`src/rtl/dmem_arbiter.sv`:
```
// dmem_arbiter: shares one single-port synchronous data memory between the
// processor load/store port (A) and the loader/debug port (B). At most one
// access is issued per cycle, chosen round-robin, with a B-side lock for
// uninterrupted bursts. Read data returns one cycle after the grant, steered
// to the port that issued the read.
module dmem_arbiter #(
  parameter int ADDR_W = 10,
  parameter int DATA_W = 32
) (
  input  logic              clk,
  input  logic              reset,
  input  logic              a_req,
  input  logic              a_we,
  input  logic [ADDR_W-1:0] a_addr,
  input  logic [DATA_W-1:0] a_wdata,
  output logic              a_gnt,
  output logic              a_rvalid,
  output logic [DATA_W-1:0] a_rdata,
  input  logic              b_req,
  input  logic              b_we,
  input  logic [ADDR_W-1:0] b_addr,
  input  logic [DATA_W-1:0] b_wdata,
  input  logic              b_lock,
  output logic              b_gnt,
  output logic              b_rvalid,
  output logic [DATA_W-1:0] b_rdata,
  output logic              m_en,
  output logic              m_we,
  output logic [ADDR_W-1:0] m_addr,
  output logic [DATA_W-1:0] m_wdata,
  input  logic [DATA_W-1:0] m_rdata
);

  typedef enum logic {MODE_RR, MODE_LOCKED} mode_t;
  typedef enum logic [1:0] {TAG_NONE, TAG_A, TAG_B} tag_t;

  mode_t mode;
  logic  last_b;   // 1 when B was the most recent port granted
  tag_t  tag_p1;   // which port owns the read data arriving this cycle

  // Grant selection: B owns the memory while locked, otherwise round-robin
  // with the port that did not go last winning contention.
  always_comb begin
    a_gnt = 1'b0;
    b_gnt = 1'b0;
    if (!reset) begin
      if (mode == MODE_LOCKED) begin
        b_gnt = b_req;
      end else if (a_req && b_req) begin
        a_gnt = last_b;
        b_gnt = !last_b;
      end else begin
        a_gnt = a_req;
        b_gnt = b_req;
      end
    end
  end

  // Memory command mux from the granted port; all zero when idle.
  always_comb begin
    m_en    = a_gnt | b_gnt;
    m_we    = 1'b0;
    m_addr  = '0;
    m_wdata = '0;
    if (a_gnt) begin
      m_we    = a_we;
      m_addr  = a_addr;
      m_wdata = a_wdata;
    end else if (b_gnt) begin
      m_we    = b_we;
      m_addr  = b_addr;
      m_wdata = b_wdata;
    end
  end

  // Read return: reset suppresses any read still in flight.
  assign a_rvalid = !reset && (tag_p1 == TAG_A);
  assign b_rvalid = !reset && (tag_p1 == TAG_B);
  assign a_rdata  = a_rvalid ? m_rdata : '0;
  assign b_rdata  = b_rvalid ? m_rdata : '0;

  // Mode, round-robin pointer and read-return tag update.
  always_ff @(posedge clk) begin
    if (reset) begin
      mode   <= MODE_RR;
      last_b <= 1'b1;
      tag_p1 <= TAG_NONE;
    end else begin
      if (a_gnt) last_b <= 1'b0;
      if (b_gnt) last_b <= 1'b1;

      if (a_gnt && !a_we)      tag_p1 <= TAG_A;
      else if (b_gnt && !b_we) tag_p1 <= TAG_B;
      else                     tag_p1 <= TAG_NONE;

      case (mode)
        MODE_RR: begin
          if (b_gnt && b_lock) mode <= MODE_LOCKED;
        end
        MODE_LOCKED: begin
          // Leaving the lock hands the next contention to A.
          if (!b_lock) begin
            mode   <= MODE_RR;
            last_b <= 1'b1;
          end
        end
        default: mode <= MODE_RR;
      endcase
    end
  end

endmodule

```
`config.mk`:
```
export PLATFORM = asap7
export DESIGN_NAME = dmem_arbiter
export DESIGN_NICKNAME = d
export VERILOG_FILES = /design/src/rtl/dmem_arbiter.sv
export SDC_FILE = /design/constraint.sdc
export NUM_CORES = 1
export LEC_CHECK = 0
export ABC_CLOCK_PERIOD_IN_PS = 250
export BUFFER_PORTS_ARGS = -buffer_cell BUFx2_ASAP7_75t_R
export CORE_ASPECT_RATIO = 0.8
export CORE_MARGIN = 1.5
export CORE_UTILIZATION = 29
export CORNER = TC
export DETAILED_ROUTE_END_ITERATION = 8
export HOLD_SLACK_MARGIN = 8.0
export PLACE_DENSITY = 0.94
export RECOVER_POWER = 25
export SYNTH_ARGS = -nofsm -noshare
export SYNTH_HDL_FRONTEND = slang
export SYNTH_SLANG_ARGS = --single-unit
export TNS_END_PERCENT = 100
```
`constraint.sdc`:
```
# times in ps, capacitances in fF
create_clock -name clk -period 250 [get_ports clk]
set_input_delay 12.5 -clock clk [delete_from_list [all_inputs] [get_ports clk]]
set_output_delay 12.5 -clock clk [all_outputs]
set_load 3 [all_outputs]
```
`asap7_excerpts/config.mk`:
```
# From asap7/config.mk (excerpt)
# The design's config.mk overrides what is set with ?=.
export DONT_USE_CELLS          = *x1p*_ASAP7* *xp*_ASAP7*
export DONT_USE_CELLS          += SDF* ICG*
export IO_PLACER_H             ?= M4
export IO_PLACER_V             ?= M5
export MIN_ROUTING_LAYER       ?= M2
export MIN_CLK_ROUTING_LAYER   ?= M4
export MAX_ROUTING_LAYER       ?= M7
```
`asap7_excerpts/tech.lef`:
```
# From asap7/lef/asap7_tech_1x_201209.lef (excerpt)
LAYER M1
  TYPE ROUTING ;
  DIRECTION VERTICAL ;
  PITCH 0.036 ;
  WIDTH 0.018 ;
END M1
LAYER M2
  TYPE ROUTING ;
  DIRECTION HORIZONTAL ;
  WIDTH 0.018 ;
  PITCH 0.045 0.036 ;
END M2
LAYER M3
  TYPE ROUTING ;
  DIRECTION VERTICAL ;
  PITCH 0.036 ;
  WIDTH 0.018 ;
END M3
LAYER M4
  TYPE ROUTING ;
  DIRECTION HORIZONTAL ;
  PITCH 0.048 ;
  WIDTH 0.024 ;
END M4
LAYER M5
  TYPE ROUTING ;
  DIRECTION VERTICAL ;
  PITCH 0.048 ;
  WIDTH 0.024 ;
END M5
LAYER M6
  TYPE ROUTING ;
  DIRECTION HORIZONTAL ;
  PITCH 0.064 ;
  WIDTH 0.032 ;
END M6
LAYER M7
  TYPE ROUTING ;
  DIRECTION VERTICAL ;
  PITCH 0.064 ;
  WIDTH 0.032 ;
  TYPE ROUTING ;
  DIRECTION VERTICAL ;
END M7
# From asap7/lef/asap7sc7p5t_28_R_1x_220121a.lef (excerpt)
SITE asap7sc7p5t
  CLASS CORE ;
  SIZE 0.054 BY 0.270 ;
END asap7sc7p5t
```
`asap7_excerpts/setRC.tcl`:
```
# From asap7/setRC.tcl (excerpt)
# Resistance in kohm and capacitance in fF, per um of wire. Final timing uses extracted values instead.
set_layer_rc -layer M2 -resistance 4.62311E-02 -capacitance 1.84542E-01
set_layer_rc -layer M3 -resistance 3.63251E-02 -capacitance 1.53955E-01
set_layer_rc -layer M4 -resistance 2.03083E-02 -capacitance 1.89434E-01
set_layer_rc -layer M5 -resistance 1.93005E-02 -capacitance 1.71593E-01
set_layer_rc -layer M6 -resistance 1.18619E-02 -capacitance 1.76146E-01
set_layer_rc -layer M7 -resistance 1.25311E-02 -capacitance 1.47030E-01
set_wire_rc -signal -resistance 3.23151E-02 -capacitance 1.73323E-01
set_wire_rc -clock -resistance 5.13971E-02 -capacitance 1.44549E-01
```
`asap7_excerpts/cells.lib`:
```
/* Parts of the Liberty data used for synthesis and timing (excerpt, values as in the source).
   Cells: for some kinds of gate, the type with the most total area after synthesis. It also covers
   part of the worst setup path after synthesis. Delay tables are given for some arcs of that path,
   cut to the rows and columns near its slews and loads. Where several tables fit an arc's edges,
   the slowest sets its delay; tables that set no delay on this path are left out. The other tables
   are samples, cut to their first index points. Units and nominal conditions, the same in each
   file, are given once. Everything else is left out. */
/* asap7/lib/NLDM/asap7sc7p5t_AO_RVT_TT_nldm_211120.lib.gz */
library (asap7sc7p5t_AO_RVT_TT_nldm_211120) {
  delay_model : table_lookup;
  capacitive_load_unit (1,ff);
  leakage_power_unit : "1pW";
  time_unit : "1ps";
  voltage_unit : "1V";
  input_threshold_pct_fall : 50;
  input_threshold_pct_rise : 50;
  nom_temperature : 25;
  nom_voltage : 0.7;
  output_threshold_pct_fall : 50;
  output_threshold_pct_rise : 50;
  slew_lower_threshold_pct_fall : 10;
  slew_lower_threshold_pct_rise : 10;
  slew_upper_threshold_pct_fall : 90;
  slew_upper_threshold_pct_rise : 90;
  operating_conditions (PVT_0P7V_25C) {
    process : 1;
    temperature : 25;
    voltage : 0.7;
  }
  lu_table_template (delay_template_7x7_x1) {
    variable_1 : input_net_transition;
    variable_2 : total_output_net_capacitance;
  }
  power_lut_template (power_template_7x7_x1) {
    variable_1 : input_transition_time;
    variable_2 : total_output_net_capacitance;
  }
  cell (AO32x2_ASAP7_75t_R) {
    area : 0.13122;
    leakage_power () {
      value : 169.431;
    }
    pin (Y) {
      direction : output;
      function : "(A1 * A2 * A3) + (B1 * B2)";
      timing () {
        related_pin : "B2";
        timing_sense : positive_unate;
        timing_type : combinational;
        when : "(A1 * A2 * !A3 * B1)";
        cell_rise (delay_template_7x7_x1) {
          index_1 ("5, 10, 20, 40");
          index_2 ("2.88, 5.76");
          values ( \
            "32.4518, 39.7211", \
            "33.6138, 40.8822", \
            "35.8646, 43.13", \
            "40.4015, 47.6577" \
          );
        }
      }
      internal_power () {
        related_pin : "B2";
        when : "(!A1 * !A2 * !A3 * B1)";
        rise_power (power_template_7x7_x1) {
          index_1 ("5, 10");
          index_2 ("1.44, 2.88, 5.76");
          values ( \
            "0.172689, 0.178343, 0.186888", \
            "0.17008, 0.176007, 0.183979" \
          );
        }
      }
    }
    pin (A1) {
      direction : input;
      capacitance : 0.508399;
    }
    pin (A2) {
      direction : input;
      capacitance : 0.416656;
    }
    pin (A3) {
      direction : input;
      capacitance : 0.463995;
    }
    pin (B1) {
      direction : input;
      capacitance : 0.444464;
    }
    pin (B2) {
      direction : input;
      capacitance : 0.401344;
    }
  }
}
/* asap7/lib/NLDM/asap7sc7p5t_INVBUF_RVT_TT_nldm_220122.lib.gz */
library (asap7sc7p5t_INVBUF_RVT_TT_nldm_211120) {
  lu_table_template (delay_template_7x7_x1) {
    variable_1 : input_net_transition;
    variable_2 : total_output_net_capacitance;
  }
  cell (BUFx6f_ASAP7_75t_R) {
    area : 0.1458;
    leakage_power () {
      value : 409.272;
    }
    pin (Y) {
      direction : output;
      function : "A";
      timing () {
        related_pin : "A";
        timing_sense : positive_unate;
        timing_type : combinational;
        cell_rise (delay_template_7x7_x1) {
          index_1 ("40, 80");
          index_2 ("2.88, 5.76");
          values ( \
            "24.7103, 27.1907", \
            "31.5073, 34.1041" \
          );
        }
      }
    }
    pin (A) {
      direction : input;
      capacitance : 1.20287;
    }
  }
}
/* asap7/lib/NLDM/asap7sc7p5t_SEQ_RVT_TT_nldm_220123.lib */
library (asap7sc7p5t_SEQ_RVT_TT_nldm_220123) {
  lu_table_template (delay_template_7x7) {
    variable_1 : input_net_transition;
    variable_2 : total_output_net_capacitance;
  }
  cell (DFFHQNx1_ASAP7_75t_R) {
    area : 0.2916;
    leakage_power () {
      value : 229.737;
    }
    pin (QN) {
      direction : output;
      function : "IQN";
      timing () {
        related_pin : "CLK";
        timing_sense : non_unate;
        timing_type : rising_edge;
        cell_fall (delay_template_7x7) {
          index_1 ("5, 10, 20");
          index_2 ("0.72, 1.44, 2.88, 5.76");
          values ( \
            "45.3965, 50.6291, 58.9449, 71.3712", \
            "47.1353, 52.3665, 60.6831, 73.1098", \
            "50.4067, 55.6394, 63.9543, 76.3841" \
          );
        }
      }
    }
    pin (CLK) {
      direction : input;
      capacitance : 0.474736;
    }
    pin (D) {
      direction : input;
      capacitance : 0.558822;
    }
    ff (IQN,IQNN) {
      clocked_on : "CLK";
      next_state : "!D";
    }
  }
}
/* asap7/lib/NLDM/asap7sc7p5t_SIMPLE_RVT_TT_nldm_211120.lib.gz */
library (asap7sc7p5t_SIMPLE_RVT_TT_nldm_211120) {
  lu_table_template (delay_template_7x7_x1) {
    variable_1 : input_net_transition;
    variable_2 : total_output_net_capacitance;
  }
  power_lut_template (power_template_7x7_x1) {
    variable_1 : input_transition_time;
    variable_2 : total_output_net_capacitance;
  }
  cell (AND2x2_ASAP7_75t_R) {
    area : 0.08748;
    leakage_power () {
      value : 149.786;
    }
    pin (Y) {
      direction : output;
      function : "(A * B)";
      internal_power () {
        related_pin : "B";
        rise_power (power_template_7x7_x1) {
          index_1 ("5, 10, 20");
          index_2 ("1.44, 2.88");
          values ( \
            "0.175097, 0.183024", \
            "0.171715, 0.179555", \
            "0.165623, 0.170173" \
          );
        }
      }
    }
    pin (A) {
      direction : input;
      capacitance : 0.483326;
    }
    pin (B) {
      direction : input;
      capacitance : 0.526322;
    }
  }
  cell (AND4x2_ASAP7_75t_R) {
    area : 0.11664;
    pin (Y) {
      direction : output;
      function : "(A * B * C * D)";
      timing () {
        related_pin : "D";
        timing_sense : positive_unate;
        timing_type : combinational;
        cell_rise (delay_template_7x7_x1) {
          index_1 ("10, 20, 40");
          index_2 ("5.76, 11.52, 23.04");
          values ( \
            "49.1926, 62.25, 85.9679", \
            "50.7862, 63.8108, 87.5492", \
            "53.5304, 66.5507, 90.2884" \
          );
        }
      }
    }
    pin (A) {
      direction : input;
      capacitance : 0.594102;
    }
    pin (B) {
      direction : input;
      capacitance : 0.551155;
    }
    pin (C) {
      direction : input;
      capacitance : 0.548683;
    }
    pin (D) {
      direction : input;
      capacitance : 0.565816;
    }
  }
  cell (NAND2x1_ASAP7_75t_R) {
    area : 0.08748;
    pin (Y) {
      direction : output;
      function : "(!A) + (!B)";
      timing () {
        related_pin : "A";
        timing_sense : negative_unate;
        timing_type : combinational;
        cell_rise (delay_template_7x7_x1) {
          index_1 ("20, 40, 80");
          index_2 ("0.72, 1.44, 2.88");
          values ( \
            "15.7507, 18.7545, 24.5881", \
            "21.3315, 25.3203, 32.1452", \
            "29.1912, 34.8475, 43.9521" \
          );
        }
      }
    }
    pin (A) {
      direction : input;
      capacitance : 0.990183;
    }
    pin (B) {
      direction : input;
      capacitance : 0.990331;
    }
  }
}
```
---- Use of the excerpt's cells after synthesis ----
instances and area
  cell type                      number  area of all instances (um2)
  AND2x2                         67      5.861
  AO32x2                         37      4.855
  DFFHQNx1                       4       1.166
  BUFx6f                         7       1.021
  AND4x2                         1       0.117
  NAND2x1                        1       0.087
  types not in the excerpt (11)  36      3.047
  all cells                      153     16.155

---- Cell delays on the worst setup path before layout ----
Ideal clock, no wire load.
launch
  path kind ............................... reg-to-output
  clock arrival at the launching flip-flop .. 0.0 ps
arc by arc
  cell type  pins       edges         input slew (ps)  load capacitance (fF)  cell delay (ps)  arrival at the output (ps)
  DFFHQNx1   CLK to QN  rise to fall  0.0              2.72                   56.3             56.3
  NAND2x1    A to Y     fall to rise  33.8             0.57                   18.8             75.1
  AND4x2     D to Y     rise to rise  18.3             8.40                   56.5             131.6
  BUFx6f     A to Y     rise to rise  47.0             4.01                   26.9             158.4
  AO32x2     B2 to Y    rise to rise  11.6             3.00                   34.3             192.7
at the end point
  data arrival time ....................... 192.7 ps
  data required time ...................... 237.5 ps
  setup slack ............................. 44.8 ps

==> impl_metrics.toml <==
[outcome]
run_status = "complete, but fails checks"
violations = "negative setup slack"

[global_route]
grt_start_max_net_pins = 47
grt_use_total_pct = 9.846
grt_pass1_wl_um = 1344
gr-total-overflow = 0
grt_pass1_vias = 2497

[synthesis]
synthDistinctLibCells = 17
yosysMostFrequentCell = "AND2x2_ASAP7_75t_R"
synthArstFlopShare_pct = 0
netlist.top_cell.by_area = "AND2x2_ASAP7_75t_R"
synth-seq-area-share_pct = 7.220
syn-num-nets = 276
synthesis.instances = 153
synthesis.area_um2 = 16.16
ys_warn_count = 1
syn_area_per_cell_um2 = 0.1056
postSynth.topFlopCell = "DFFHQNx1_ASAP7_75t_R"
synth_seq_cells = 4
synthTopCellsByCount = "AND2x2_ASAP7_75t_R (67), AO32x2_ASAP7_75t_R (37), BUFx2_ASAP7_75t_R (11), BUFx6f_ASAP7_75t_R (7), INVx1_ASAP7_75t_R (7)"
top_area_cells_in_the_synthesized_netlist = "AND2x2_ASAP7_75t_R (36%), AO32x2_ASAP7_75t_R (30%), DFFHQNx1_ASAP7_75t_R (7.2%)"
netlist.area_leader.share_pct = 36.28

[placement]
weighted_congestion_reported_at_the_end_of_routability_driven_placement = 0.6015
portBuffers = 234
dpl-instance-area_um2 = 33.08
dp_hpwl_um = 843.1

[route]
postRouteAntennaNets = 0
detail_route.iter0.violations = 130
length_of_routed_wiring_on_m2_um = 316
routed_via_density = 6.397
drc_errors = 0
drt_pre_antenna_iters = 4
post_drt_wl_per_cell_um = 2.441
postRouteWirelength_um = 1057
m3_wirelength_um = 443
total_via_count_after_detailed_routing = 2770
m4WireLength_um = 174

[timing]
tightest_slew_ps = 142.2
crit_share_post_route_pct = 101.2
clock-skew-final_ps = 1.242
setup-violations-final = 9
max_freq_ghz = 3.951
finalWorstSetupSlack_ps = -3.100
max_slew_margin_pct = 55.56
timing.final.hold_violations = 0
maxSlewViolCount = 0
min_tclk_post_route_ps = 253.1
setup-tns-final_ps = -10.82
grt_setup_unrepaired = "true"

[die]
floorplan.die_area_um2 = 109.8
floorplan.rows = 24
die_h_um = 9.675
die_width_um = 11.34
initial_utilization_pct = 29.98
coreArea_um2 = 53.89
pin_count = 235

[cells_and_area]
syn2layout_area_growth_pct = 126.6
post_route_core_utilization_pct = 67.94
final_layout_size_suffix_gt1_share_pct = 93.51
multi_input_comb_area_um2 = 12.55
ff_latch_area_um2 = 1.166
antenna_cells_inserted = 0
finish.instance_area_um2 = 36.61
num-nets-final = 510
n_fill_cell = 280

[setup_path]
worstSetupPathType = "register to output port"
critical_path.top_delay_family = "buffers and inverters"
timing.critical_path.slowest_stage_cell = "DFFHQNx1_ASAP7_75t_R"
cp_num_buf_inv = 3
reg2reg_depth = 4
critPathMaxFanout = 23
end_kind = "output port"
critical_path_arrival_ps = 241
cp_cell_sequence = "BUFx3, AND4x2, BUFx12f, AO32x2, BUFx2"
cp_depth = 5
critical_path_required_ps = 238
start_kind = "register"
cp_slowest_stage_delay_ps = 53

[hold_path]
worst_hold_path_stage_count = 4
hp-class = "input port to register"

[clock_network]
longest_clk_path_bufs = 2
worstSkewPairLatency_ps = 34
clock_tree_from_tritoncts = "done"
clock_tree.htree_level_count = 1
path_clk_slew_ps = 9
cts_inserted_buffers = 3
cts.sinks = 4
cts.root.buffer_cell = "BUFx2_ASAP7_75t_R"

[pwr]
power.static_leakage_nw = 45.75
peakVddDrop_uv = 1695
power_density_nw_per_um2 = 5004

[run]
maxCapViolCount = 0
-- cell type report --
type / instances / area share, %
flip-flops and latches: 4 / 3.186
well taps: 48 / 3.823
inverters: 8 / 0.9956
repair buffers: 248 / 57.11
clock buffers: 3 / 0.5974
multi-input cells: 122 / 34.29
-- metal layers --
metal	vias up	share of wire, %	GRT usage, %
M1	1037	-	-
M2	1270	30	18.37
M3	323	42	18.13
M4	140	16	6.213
M5	0	12	5.773
M6	0	0	0
M7	-	0	0
-- final timing paths --
kind / slack, ps / from / endpoint
worst min-delay path: 17 / b_we / tag_p1[1]
worst max register to register: 66 / mode / tag_p1[0]
worst max-delay path: -3 / mode / m_wdata[2]
worst min register to register: 83 / mode / mode
-- worst reg2reg max path, stage by stage (launching register included) --
cell	delay [ps]
DFFHQNx1_ASAP7_75t_R	53
BUFx3_ASAP7_75t_R	22
AND4x2_ASAP7_75t_R	48
BUFx6f_ASAP7_75t_R	27
AND2x2_ASAP7_75t_R	22
-- flip-flops by register name, summed over array words and instances (netlist names) --
register and cells:
last_b 1, mode 1, tag_p1 2
-- layout by cell type (no fill, tap or decap) --
cell	n
OR3x2_ASAP7_75t_R	1
AO21x1_ASAP7_75t_R	2
DFFHQNx1_ASAP7_75t_R	4
OA211x2_ASAP7_75t_R	1
AO32x1_ASAP7_75t_R	6
OR3x1_ASAP7_75t_R	1
NAND2x1_ASAP7_75t_R	1
OA21x2_ASAP7_75t_R	1
BUFx3_ASAP7_75t_R	11
NOR2x1_ASAP7_75t_R	1
INVx1_ASAP7_75t_R	7
AND4x2_ASAP7_75t_R	1
INVx2_ASAP7_75t_R	1
AND3x1_ASAP7_75t_R	3
BUFx2_ASAP7_75t_R	205
AND2x2_ASAP7_75t_R	67
BUFx12f_ASAP7_75t_R	1
BUFx6f_ASAP7_75t_R	34
AO32x2_ASAP7_75t_R	37
-- through the flow --
step	cells	hold slack [ps]	total power, W	worst slack, ps
floorplan	153	18.23	0.00008609	44.78
global placement	421	36.76	0.0001380	26.65
detailed placement	421	36.87	0.0001393	25.21
CTS	431	15.58	0.0001646	0.03425
global route	433	15.81	0.0001897	-9.791
finish	433	16.91	0.0001832	-3.100
-- power by group --
part	internal, W	switching [W]
Combinational	0.0000818	0.0000612
Clock	0.0000120	0.00000702
Sequential	0.0000204	0.000000664
-- cell families after synthesis --
group           after synthesis  synth area share [%]
compound gates               47                 36.82
flops                         4                 7.220
buf+inv                      27                 15.16
simple gates                 75                 40.79
-- repair_timing --
| item | 4_1_cts | 5_1_grt |
|---|---|---|
| gates cloned | 2 | 2 |
| hold buffers | 3 | 0 |
| endpoints found under the setup margin | 43 | 43 |
| endpoints found under the hold margin | 3 | 0 |
| setup buffers | 2 | 0 |
| resized for setup | 10 | 68 |
| pin swaps | 2 | 2 |
Power figures use the tool's default switching activity.
